<file path="src/rtl/toffoli_cascade_undo.sv">
// Reversible register driven by generalised Toffoli gates, with a LIFO gate log
// replayed in reverse to uncompute. Define TOFFOLI_UNDO_CHECK_EN to add the restore checker.
module toffoli_cascade_undo #(
  parameter int WIDTH = 4,
  parameter int DEPTH = 8,
  localparam int TW = (WIDTH > 1) ? $clog2(WIDTH) : 1,
  localparam int CW = $clog2(DEPTH + 1)
) (
  input  logic             clk,
  input  logic             rst,
  input  logic             load_valid,
  input  logic [WIDTH-1:0] load_data,
  input  logic             gate_valid,
  output logic             gate_ready,
  input  logic [WIDTH-1:0] gate_mask,
  input  logic [TW-1:0]    gate_tgt,
  input  logic             undo_req,
  output logic [WIDTH-1:0] state_out,
  output logic [CW-1:0]    depth,
  output logic             busy,
  output logic             done,
  output logic             overflow,
  output logic             mismatch
);

  localparam int AW = (DEPTH > 1) ? $clog2(DEPTH) : 1;

  typedef enum logic [1:0] {IDLE, UNDO, DONE} fsm_t;

  typedef struct packed {
    logic [WIDTH-1:0] mask;
    logic [TW-1:0]    tgt;
  } gate_t;

  fsm_t             fsm_q, fsm_d;
  logic [WIDTH-1:0] state_q, state_d;
  logic [CW-1:0]    depth_q, depth_d;
  logic             busy_q, busy_d;
  logic             done_q, done_d;
  logic             overflow_q, overflow_d;
  gate_t            log_q [DEPTH];
  gate_t            log_d [DEPTH];
  logic [CW-1:0]    depth_dec;
  gate_t            top_gate;

  // Self-inverse: the target flips only when every control line (target excluded) is 1.
  function automatic logic [WIDTH-1:0] apply_gate(input logic [WIDTH-1:0] s, input gate_t g);
    logic [WIDTH-1:0] m;
    logic [WIDTH-1:0] r;
    r = s;
    m = g.mask;
    if (int'(g.tgt) < WIDTH) begin
      m[g.tgt] = 1'b0;
      r[g.tgt] = s[g.tgt] ^ (&(s | ~m));
    end
    return r;
  endfunction

  assign depth_dec  = depth_q - CW'(1);
  assign top_gate   = log_q[depth_dec[AW-1:0]];
  assign gate_ready = (fsm_q == IDLE) && !load_valid && !undo_req && (int'(depth_q) < DEPTH);

  always_comb begin
    fsm_d      = fsm_q;
    state_d    = state_q;
    depth_d    = depth_q;
    busy_d     = 1'b0;
    done_d     = 1'b0;
    overflow_d = overflow_q;
    log_d      = log_q;
    case (fsm_q)
      IDLE: begin
        if (load_valid) begin
          state_d = load_data;
          depth_d = '0;
        end else if (undo_req) begin
          if (depth_q != '0) begin
            fsm_d  = UNDO;
            busy_d = 1'b1;
          end else begin
            fsm_d  = DONE;
            done_d = 1'b1;
          end
        end else if (gate_valid) begin
          // Without load/undo the only way gate_ready is low here is a full log.
          if (gate_ready) begin
            state_d                 = apply_gate(state_q, {gate_mask, gate_tgt});
            log_d[depth_q[AW-1:0]]  = {gate_mask, gate_tgt};
            depth_d                 = depth_q + CW'(1);
          end else begin
            overflow_d = 1'b1;
          end
        end
      end
      UNDO: begin
        state_d = apply_gate(state_q, top_gate);
        depth_d = depth_dec;
        if (depth_dec == '0) begin
          fsm_d  = DONE;
          done_d = 1'b1;
        end else begin
          busy_d = 1'b1;
        end
      end
      DONE: fsm_d = IDLE;
      default: fsm_d = IDLE;
    endcase
  end

  always_ff @(posedge clk) begin
    if (rst) begin
      fsm_q      <= IDLE;
      state_q    <= '0;
      depth_q    <= '0;
      busy_q     <= 1'b0;
      done_q     <= 1'b0;
      overflow_q <= 1'b0;
    end else begin
      fsm_q      <= fsm_d;
      state_q    <= state_d;
      depth_q    <= depth_d;
      busy_q     <= busy_d;
      done_q     <= done_d;
      overflow_q <= overflow_d;
    end
  end

  always_ff @(posedge clk) begin
    log_q <= log_d;
  end

  assign state_out = state_q;
  assign depth     = depth_q;
  assign busy      = busy_q;
  assign done      = done_q;
  assign overflow  = overflow_q;

`ifdef TOFFOLI_UNDO_CHECK_EN
  logic [WIDTH-1:0] snapshot_q, snapshot_d;
  logic             mismatch_q, mismatch_d;

  // The verdict is computed on the edge entering DONE so it is valid during the done pulse.
  always_comb begin
    snapshot_d = snapshot_q;
    mismatch_d = mismatch_q;
    if (fsm_q == IDLE && load_valid) begin
      snapshot_d = load_data;
      mismatch_d = 1'b0;
    end else if (fsm_q == IDLE && undo_req) begin
      mismatch_d = 1'b0;
    end
    if (fsm_d == DONE && fsm_q != DONE) begin
      mismatch_d = (state_d != snapshot_q);
    end
  end

  always_ff @(posedge clk) begin
    if (rst) begin
      snapshot_q <= '0;
      mismatch_q <= 1'b0;
    end else begin
      snapshot_q <= snapshot_d;
      mismatch_q <= mismatch_d;
    end
  end

  assign mismatch = mismatch_q;
`else
  assign mismatch = 1'b0;
`endif

endmodule

</file>
<file path="config.mk">
export PLATFORM = ihp-sg13g2
export DESIGN_NAME = toffoli_cascade_undo
export DESIGN_NICKNAME = d
export VERILOG_FILES = /design/src/rtl/toffoli_cascade_undo.sv
export SDC_FILE = /design/constraint.sdc
export NUM_CORES = 1
export LEC_CHECK = 0
export BUFFER_PORTS_ARGS = -buffer_cell sg13g2_buf_1
export CORE_MARGIN = 25
export CORE_UTILIZATION = 65
export DETAILED_ROUTE_END_ITERATION = 12
export PLACE_DENSITY_LB_ADDON = 0.3
export SYNTH_ARGS = -nofsm -noshare
export SYNTH_HDL_FRONTEND = slang
export SYNTH_SLANG_ARGS = --single-unit
export TNS_END_PERCENT = 20
</file>
<file path="constraint.sdc">
create_clock -name clk -period 4.4 [get_ports clk]
set_clock_uncertainty 0.15 [all_clocks]
set_input_delay 0.88 -clock clk [delete_from_list [all_inputs] [get_ports clk]]
set_output_delay 0.88 -clock clk [all_outputs]
set_load 0.005 [all_outputs]
</file>
## Word level (Yosys, flattened, before mapping)

Cells that the tools add are included.

- Bits in registers: 61
- Logic and storage cells: 113
- Output and inout port bits: 13
- Input port bits: 15

- Bitwise gates (word level): 15
- Muxes and demuxes: 41
- Add/sub/neg operators: 2
- Equality and inequality tests: 7
- Reduce and logical (&&, ||, !) cells: 18
- Order comparisons: 8

Operators by type and width:

| operator | count |
|---|---|
| $bwmux 48 | 1 |
| $mux 4 | 8 |
| $bmux 6 s3 | 1 |
| $demux 6 s3 | 1 |
| $mux 6 | 3 |
| $not 4->4 | 4 |
| $pmux 4 s2 | 2 |
| $mux 1 | 12 |
| $reduce_and 4->1 | 3 |
| $reduce_and 5->1 | 2 |
| $ne 3x3->1 const B | 3 |
| $and 4x4->4 | 2 |
| $bwmux 4 | 2 |
| $ge 4x4->1 const B | 2 |
| $mux 2 | 4 |
| $not 3->4 | 2 |
| $or 4x4->4 | 2 |
| $logic_and 1x1->1 | 6 |
| $lt 2x3->1 const B | 2 |
| $ne 2x2->1 const B | 3 |
| $add 4x1->4 const B | 1 |
| $bmux 1 s2 | 2 |
| $demux 1 s2 | 2 |
| $ge 2x1->1 const B | 2 |
| 14 further kinds | 19 |

## Logic depth before layout (Yosys ltp)

Gate-level depths: netlist (run 1).

- Word-level depth: 17
- Depth in mapped cells: 10

## Worst setup path before layout (run 1)

No wires, ideal clock.

- Path kind: input-to-output
- From: in load_valid
- To: out gate_ready
- Required time: 3.370 ns
- Setup slack: 2.096 ns
- Stages: 4
- Arrival time: 1.274 ns
- Path through: buf_2 -> nor2_1 -> nand2b_1 -> nor3_1

- Cells in the longest elaborated chain, start to end: 4

Ends and longest elaborated chain:

| item | line | text |
|---|---|---|
| from (decl) | 11 | `input logic load_valid,` |
| $logic_not 1->1 | 61 | `assign gate_ready = (fsm_q == IDLE) && !load_valid && !undo_req && (int'(depth_q) < DEPTH);` |
| $logic_and 1x1->1 (3 in series) | 61 |  |
| to (decl) | 14 | `output logic gate_ready,` |

No other way between the ends.

## Worst setup path after layout (run 1)

Same ends and word-level chain as after synthesis.

==> impl_metrics.csv, run 1 <==
group,metric,value,unit
run_status,status,"complete, but fails checks",
run_status,violations,"max-fanout violations",
critical_path,start_kind,"input port",
power_and_ir_drop,powerDensity,200,nW/um2
yosys,yosysTopAreaCell,"dfrbpq_1",
floorplan,die_w,149,um
drt,drt-wirelength-per-cell,26.2,um
power_and_ir_drop,ir_worst_vdd,1.28,mV
floorplan,die-area,22100,um2
placement,placed_cell_area,6880,um2
yosys,ys_ff_latch,61,
clocking,post_cts_resized,0,
clocking,cts_setup_buffers,0,
grt,grt_pass1_vias,2885,
final_layout,postLayoutCoreUtil,78.7,%
drt,route.detailed.drc,0,
final_layout,fin_area,7290,um2
timing,timing.hold.ws,0.143,ns
yosys,syn_area,6330,um2
power_and_ir_drop,clockPowerShare,29.7,%
timing,hold_violations,0,
floorplan,tap_cells,0,
clocking,path_clk_slew,0.03,ns
placement,portBuffers,26,
yosys,synth.area.top_cells,"dfrbpq_1, mux2_1, mux4_1, o21ai_1, nand3_1",
critical_path,end_kind,"output port",
timing,rsz0062_at_grt,"false",
clocking,cts_root_buffer,"buf_4",
timing,finalSetupTns,0,ns
final_layout,layout-drive-gt1-share,4.88,%
critical_path,crit_fanout,7,
yosys,avgSynthCellArea,18.2,um2
yosys,synth.distinct_cells,33,
final_layout,antenna_cells,0,
timing,max_clock_freq,400,MHz
final_layout,num-nets-final,465,
yosys,netlist_instances,347,
clocking,cts_buffer_depth,2,
drt,postRouteAntennaNets,0,
floorplan,initial_core_util,68.4,%
floorplan,core_area,9250,um2
floorplan,row_count,25,
grt,grt_pass1_wl,19000,um
timing,relSlewSlack,77.6,%
drt,wl,11800,um
timing,min_period_over_period,56.8,%
yosys,seq_area_frac_synth,47.2,%
timing,layout_setup_ws,1.90,ns
final_layout,fillers,361,
drt,dr.pass1.iters,4,
floorplan,io_pins,28,
drt,vias,2802,
yosys,yosys_most_used_dff,"dfrbpq_1",
clocking,cts_max_level,4,
power_and_ir_drop,p_int,1.19,mW
timing,worst-slew-pin-transition,0.563,ns
yosys,synth_commonest_cells,"dfrbpq_1, mux2_1, o21ai_1",
timing,drv_slew,0,
power_and_ir_drop,p_leak,169,nW
worst_hold_path,hold_path_class,"reg -> reg",
drt,drt_iter0_markers,292,
placement,gp_congestion,0.524,
timing,fanout_violations,1,
power_and_ir_drop,switchingPower,0.262,mW
grt,grt_max_degree,17,
clocking,cts_num_sinks,61,
final_layout,syn_to_final_growth,15.2,%
flow_run,max_cap_viol_count,0,
clocking,cts_tree,"built",
grt,track_usage,7.80,%
grt,antenna_found_initial,0,
clocking,hold_buffers,0,
critical_path,required,3.37,ns
floorplan,die_h,149,um
yosys,post-synth-top-count-cell,"dfrbpq_1",
power_and_ir_drop,seq_power_share,59.3,%
clocking,clk_latency,0.33,ns
critical_path,path_class,"in -> out",
power_and_ir_drop,switching_share,18.0,%
yosys,synth_top_area_share,47.2,%
clocking,cts-buffers-inserted,17,
critical_path,crit_arrival,1.47,ns
placement,place_hpwl,8920,um
timing,period_needed,2.50,ns
drt,viasPerCell,6.21,
placement,dpl_worst_slack,1.87,ns
power_and_ir_drop,power.share.combinational,11.1,%
grt,grt_overflow,0,
timing,setup_viol,0,
yosys,yosys_warnings,1,
[critical path, cell delays in order]
cell	delay (ns)
buf_1	0.11
nor2_1	0.13
nand2b_1	0.14
nor3_1	0.11
buf_1	0.10
[path summary, 6_finish.rpt]
check	start	to	slack, ns	cells past startpoint
worst max register to register	depth[1]	state_out[0]	2.13	10
worst min-delay path	overflow	overflow	0.14	2
worst max-delay path	load_valid	gate_ready	1.90	5
worst min register to register	overflow	overflow	0.14	2
[power by group through the flow]
stage          registers, mW  logic [mW]  clock network [mW]
6_report               0.864       0.161               0.432
5_1_grt                0.869       0.179               0.463
4_1_cts                0.863       0.159               0.438
3_5_place_dp           0.870       0.157                   0
3_3_place_gp           0.868       0.154                   0
2_1_floorplan          0.861       0.128                   0
[cells in the final DEF, fill, tap and decap left out, types with 8 or more instances in the layout]
master     n
dfrbpq_1  61
tiehi     61
mux2_1    55
buf_1     53
o21ai_1   23
nor2_1    22
nand3_1   18
nand2_1   18
buf_8     16
inv_1     14
nand2b_1  13
nor3_1    12
a21oi_1   12
and2_1    12
nor2b_1   10
mux4_1     8
nand4_1    8
[stage by stage]
stage	power, mW	instances
6_report	1.46	451
5_1_grt	1.51	451
4_1_cts	1.46	451
3_5_place_dp	1.03	431
3_3_place_gp	1.02	431
2_1_floorplan	0.989	407
[logic make-up after synthesis]
| logic type | synth area share [%] |
|---|---|
| xor+xnor | 0.229 |
| other cells | 0.229 |
| compound gates | 7.17 |
| mux | 20.6 |
| buf+inv | 5.31 |
| simple gates | 19.2 |
| flops | 47.2 |
[area by class of cell]
class                           instances  area (um2)  area share, %
Sequential cell                        61        2990           41.0
Timing Repair Buffer                   53         385           5.28
Clock inverter                          3        16.3          0.224
Tie cell                               62         450           6.18
Multi-Input combinational cell        243        2990           41.0
Clock buffer                           17         392           5.38
Inverter                               12        67.1          0.921
[registers in the layout, summed over array words and instances, names as in the netlist]
register	count
state_out	4
overflow	1
log_q	48
fsm_q	2
busy	1
depth	4
done	1
[layer usage]
metal / GRT usage (%) / share of wire [%] / routed length, um
Metal2: 19.7 / 50 / 5880
Metal3: 12.2 / 45 / 5290
Metal4: 0.168 / 5.3 / 621
Metal5: 0 / 0.13 / 15
(Power assumes the default switching activity.)
==> run 2: changes to the inputs <==
--- a/config.mk
+++ b/config.mk
@@ -7,7 +7,7 @@
 export LEC_CHECK = 0
 export BUFFER_PORTS_ARGS = -buffer_cell sg13g2_buf_1
 export CORE_MARGIN = 25
-export CORE_UTILIZATION = 65
+export CORE_UTILIZATION = 54
 export DETAILED_ROUTE_END_ITERATION = 12
 export PLACE_DENSITY_LB_ADDON = 0.3
 export SYNTH_ARGS = -nofsm -noshare
==> constraint.sdc (replaced) <==
create_clock -name clk -period 2.2 [get_ports clk]
set_clock_uncertainty 0.15 [all_clocks]
set_input_delay 0.44 -clock clk [delete_from_list [all_inputs] [get_ports clk]]
set_output_delay 0.44 -clock clk [all_outputs]
set_load 0.005 [all_outputs]
==> impl_metrics.csv, run 2 (synthesis gave the netlist of run 1 again) <==
group,metric,value,unit
placement,place_hpwl,9130,um
drt,drt_iter0_markers,196,
placement,portBuffers,26,
worst_hold_path,hold_path_class,"reg -> reg",
placement,dpl_worst_slack,0.222,ns
floorplan,die_w,158,um
power_and_ir_drop,powerDensity,397,nW/um2
final_layout,postLayoutCoreUtil,64.7,%
clocking,cts_num_sinks,61,
timing,rsz0062_at_grt,"false",
clocking,hold_buffers,0,
final_layout,layout-drive-gt1-share,5.88,%
final_layout,top_register,"log_q",
critical_path,crit_arrival,2.08,ns
clocking,cts_tree,"built",
timing,worst-slew-pin-transition,0.339,ns
clocking,clk_latency,0.33,ns
critical_path,end_kind,"flip-flop",
drt,vias,2807,
grt,grt_pass1_vias,2893,
timing,hold_violations,0,
grt,grt_max_degree,17,
timing,setup_viol,0,
grt,antenna_found_initial,0,
critical_path,crit_fanout,8,
timing,fanout_violations,1,
clocking,cts_root_buffer,"buf_4",
drt,postRouteAntennaNets,0,
critical_path,path_class,"reg -> reg",
timing,timing.hold.ws,0.140,ns
final_layout,largest_reg_flops,48,
timing,relSlewSlack,86.5,%
drt,wl_metal3,5340,um
timing,min_period_over_period,91.5,%
power_and_ir_drop,clockPowerShare,29.9,%
timing,max_clock_freq,497,MHz
clocking,cts_max_level,4,
clocking,cts_setup_buffers,0,
power_and_ir_drop,p_int,2.39,mW
floorplan,row_count,28,
drt,dr.pass1.iters,4,
power_and_ir_drop,switching_share,18.2,%
run_status,status,"complete, but fails checks",
final_layout,antenna_cells,0,
drt,route.detailed.drc,0,
floorplan,io_pins,28,
floorplan,die-area,25000,um2
power_and_ir_drop,ir_worst_vdd,4.92,mV
clocking,post_cts_resized,0,
floorplan,core_area,11400,um2
power_and_ir_drop,power.share.combinational,11.1,%
power_and_ir_drop,seq_power_share,59.1,%
run_status,violations,"max-fanout violations",
grt,grt_pass1_wl,18800,um
timing,period_needed,2.01,ns
power_and_ir_drop,p_leak,286,nW
timing,finalSetupTns,0,ns
timing,drv_slew,0,
grt,track_usage,6.91,%
critical_path,start_kind,"flip-flop",
clocking,path_clk_slew,0.03,ns
floorplan,initial_core_util,55.6,%
drt,wl,11800,um
drt,metal4RoutedLength,618,um
flow_run,max_cap_viol_count,0,
floorplan,die_h,158,um
final_layout,final_cell_mix,"dfrbpq_1, tiehi, buf_1",
timing,layout_setup_ws,0.186,ns
drt,wl_metal2,5800,um
power_and_ir_drop,switchingPower,0.532,mW
drt,drt-wirelength-per-cell,25.7,um
final_layout,num-nets-final,473,
clocking,cts-buffers-inserted,17,
floorplan,tap_cells,0,
placement,gp_congestion,0.512,
drt,viasPerCell,6.12,
grt,grt_overflow,0,
clocking,cts_buffer_depth,2,
critical_path,required,2.26,ns
final_layout,syn_to_final_growth,16.5,%
## run 2: changes by cell type in the layout (fill, tap and decap cells not counted), sizes merged
cell,change
buf,+8
## run 2: worst max-delay path: stages (launching register included)
cell and delay, ns:
dfrbpq_1 0.29, buf_1 0.22, buf_1 0.19, mux4_1 0.26, mux2_1 0.15, a221oi_1 0.18
a22oi_1 0.19, or4_1 0.22, nand4_1 0.05
## run 2: routing by layer
metal	vias to the layer above	share of wire (%)	global-route usage (%)
Metal5	-	0.11	0
Metal4	3	5.2	0.149
Metal3	80	45	11.2
Metal2	1278	49	17.0
Metal1	1446	-	-
## run 2: path summary, 6_finish.rpt
path / startpoint / end / slack, ns / depth (start not counted)
worst max-delay path: depth[1] / state_out[0] / 0.19 / 8
worst max register to register: depth[1] / state_out[0] / 0.19 / 8
worst min register to register: log_q[12] / log_q[12] / 0.14 / 2
worst min-delay path: log_q[12] / log_q[12] / 0.14 / 2
## run 2: final cells by class
cell class	instances	area, um2
Inverter	12	67.1
Fill cell	578	4010
Tie cell	62	450
Clock buffer	17	392
Sequential cell	61	2990
Multi-Input combinational cell	243	2990
Clock inverter	3	16.3
Timing Repair Buffer	61	466
## run 2: power by group through the flow
stage / clock (mW) / sequential (mW) / combinational [mW]
final: 0.873 / 1.73 / 0.323
after detailed placement: 0 / 1.74 / 0.318
after floorplan: 0 / 1.72 / 0.256
after global routing: 0.935 / 1.74 / 0.361
after global placement: 0 / 1.74 / 0.314
after CTS: 0.888 / 1.73 / 0.321
## run 2: stage by stage
step	total power, mW	std cells	area (um2)
global placement	2.05	439	6960
CTS	2.94	459	7370
detailed placement	2.06	439	6960
floorplan	1.98	407	6760
global route	3.04	459	7370
finish	2.92	459	7370
==> run 3: changes to the inputs <==
--- a/config.mk
+++ b/config.mk
@@ -5,10 +5,10 @@
 export SDC_FILE = /design/constraint.sdc
 export NUM_CORES = 1
 export LEC_CHECK = 0
-export BUFFER_PORTS_ARGS = -buffer_cell sg13g2_buf_1
 export CORE_MARGIN = 25
-export CORE_UTILIZATION = 54
+export CORE_UTILIZATION = 57
 export DETAILED_ROUTE_END_ITERATION = 12
+export DONT_BUFFER_PORTS = 1
 export PLACE_DENSITY_LB_ADDON = 0.3
 export SYNTH_ARGS = -nofsm -noshare
 export SYNTH_HDL_FRONTEND = slang
==> impl_metrics.csv, run 3 (synthesis gave the netlist of run 1 again) <==
group,metric,value,unit
drt,wl,11700,um
power_and_ir_drop,power.share.combinational,10.2,%
final_layout,postLayoutCoreUtil,66.7,%
floorplan,core_area,10700,um2
clocking,path_clk_slew,0.03,ns
grt,grt_pass1_wl,18500,um
floorplan,die_w,155,um
critical_path,ff2ff_path_depth,9,
critical_path,required,2.26,ns
grt,grt_pass1_vias,2698,
timing,drv_slew,0,
critical_path,path_class,"reg -> reg",
grt,track_usage,6.99,%
drt,drt_iter0_markers,222,
power_and_ir_drop,switchingPower,0.516,mW
clocking,cts-buffers-inserted,17,
clocking,cts_setup_buffers,0,
placement,portBuffers,0,
placement,placed_cell_area,6700,um2
final_layout,antenna_cells,0,
floorplan,initial_core_util,59.2,%
power_and_ir_drop,p_int,2.38,mW
clocking,clk_latency,0.33,ns
timing,hold_violations,0,
worst_hold_path,worstHoldPathCells,1,
clocking,cts_tree,"built",
run_status,status,"complete, but fails checks",
critical_path,crit_fanout,8,
drt,drt-wirelength-per-cell,27.8,um
timing,max_clock_freq,533,MHz
final_layout,fin_area,7130,um2
clocking,cts_max_level,4,
floorplan,tap_cells,0,
clocking,post_cts_resized,0,
clocking,cts_buffer_depth,2,
critical_path,end_kind,"flip-flop",
timing,rsz0062_at_grt,"false",
final_layout,layout-drive-gt1-share,6.64,%
power_and_ir_drop,total_power,2.90,mW
drt,vias,2748,
grt,antenna_found_initial,0,
timing,timing.hold.ws,0.0304,ns
final_layout,syn_to_final_growth,12.6,%
final_layout,largest_reg_flops,48,
power_and_ir_drop,p_leak,264,nW
clocking,cts_num_sinks,61,
floorplan,row_count,27,
timing,relSlewSlack,81.8,%
clocking,cts_root_buffer,"buf_4",
final_layout,num-nets-final,436,
timing,worst-slew-pin-transition,0.456,ns
floorplan,io_pins,28,
drt,viasPerCell,6.51,
timing,finalSetupTns,0,ns
power_and_ir_drop,ir_worst_vdd,2.35,mV
drt,postRouteAntennaNets,0,
power_and_ir_drop,clockPowerShare,30.0,%
timing,period_needed,1.88,ns
final_layout,final_cell_mix,"dfrbpq_1, tiehi, mux2_1",
critical_path,crit_arrival,1.93,ns
floorplan,die_h,155,um
grt,grt_max_degree,18,
power_and_ir_drop,switching_share,17.8,%
power_and_ir_drop,seq_power_share,59.8,%
grt,grt_overflow,0,
timing,min_period_over_period,85.2,%
timing,fanout_violations,1,
worst_hold_path,hold_path_class,"in -> reg",
final_layout,fillers,498,
placement,place_hpwl,8800,um
flow_run,max_cap_viol_count,0,
drt,dr.pass1.iters,4,
drt,route.detailed.drc,0,
timing,setup_viol,0,
run_status,violations,"max-fanout violations",
floorplan,die-area,24100,um2
power_and_ir_drop,powerDensity,407,nW/um2
final_layout,top_register,"log_q",
placement,gp_congestion,0.519,
critical_path,start_kind,"flip-flop",
[run 3: final cells by class]
cell class	instances	area, um2	area share (%)
multi-input combinational	243	2990	41.9
clock buffer	17	392	5.50
tie	62	450	6.32
inverter	12	67.1	0.942
clock inverter	3	16.3	0.229
sequential	61	2990	41.9
timing repair buffer	24	223	3.13
[run 3: path summary, 6_finish.rpt]
check	startpoint	endpoint	slack [ns]
min	rst	depth[1]	0.03
max reg2reg	depth[1]	state_out[0]	0.32
min reg2reg	log_q[0]	log_q[0]	0.14
max	depth[1]	state_out[0]	0.32
[run 3: power by group through the flow]
stage | clock (mW) | sequential (mW) | combinational (mW)
2_1_floorplan | 0 | 1.72 | 0.256
3_3_place_gp | 0 | 1.75 | 0.278
3_5_place_dp | 0 | 1.75 | 0.286
4_1_cts | 0.884 | 1.74 | 0.290
5_1_grt | 0.944 | 1.75 | 0.327
6_report | 0.869 | 1.74 | 0.297
[run 3: stage by stage]
| step | setup WS [ns] | std cells |
|---|---|---|
| after floorplan | 0.482 | 407 |
| after CTS | 0.356 | 421 |
| after global routing | 0.159 | 422 |
| final | 0.325 | 422 |
| after detailed placement | 0.225 | 401 |
| after global placement | 0.273 | 401 |
[run 3: worst max-delay path, cell delays in order, from the launching register on]
cell and delay (ns):
dfrbpq_1 0.27, buf_8 0.13, buf_1 0.13, mux2_1 0.19, mux4_1 0.19, a21o_1 0.12, a221oi_1 0.13, a22oi_1 0.18
or4_1 0.22, nand4_1 0.05
[run 3: repair_timing]
| action | 4_1_cts | 5_1_grt |
|---|---|---|
| setup endpoints to repair | 0 | 0 |
| hold buffers | 0 | 1 |
| endpoints found under the hold margin | 0 | 8 |
[run 3: metal layers]
layer | global-route usage (%) | part of all wire [%] | vias up | wire (um)
Metal2 | 17.5 | 50 | 1288 | 5910
Metal1 | - | - | 1369 | -
Metal3 | 11.2 | 46 | 91 | 5370
Metal4 | 0 | 3.7 | 0 | 430
Metal5 | 0 | 0 | - | 0
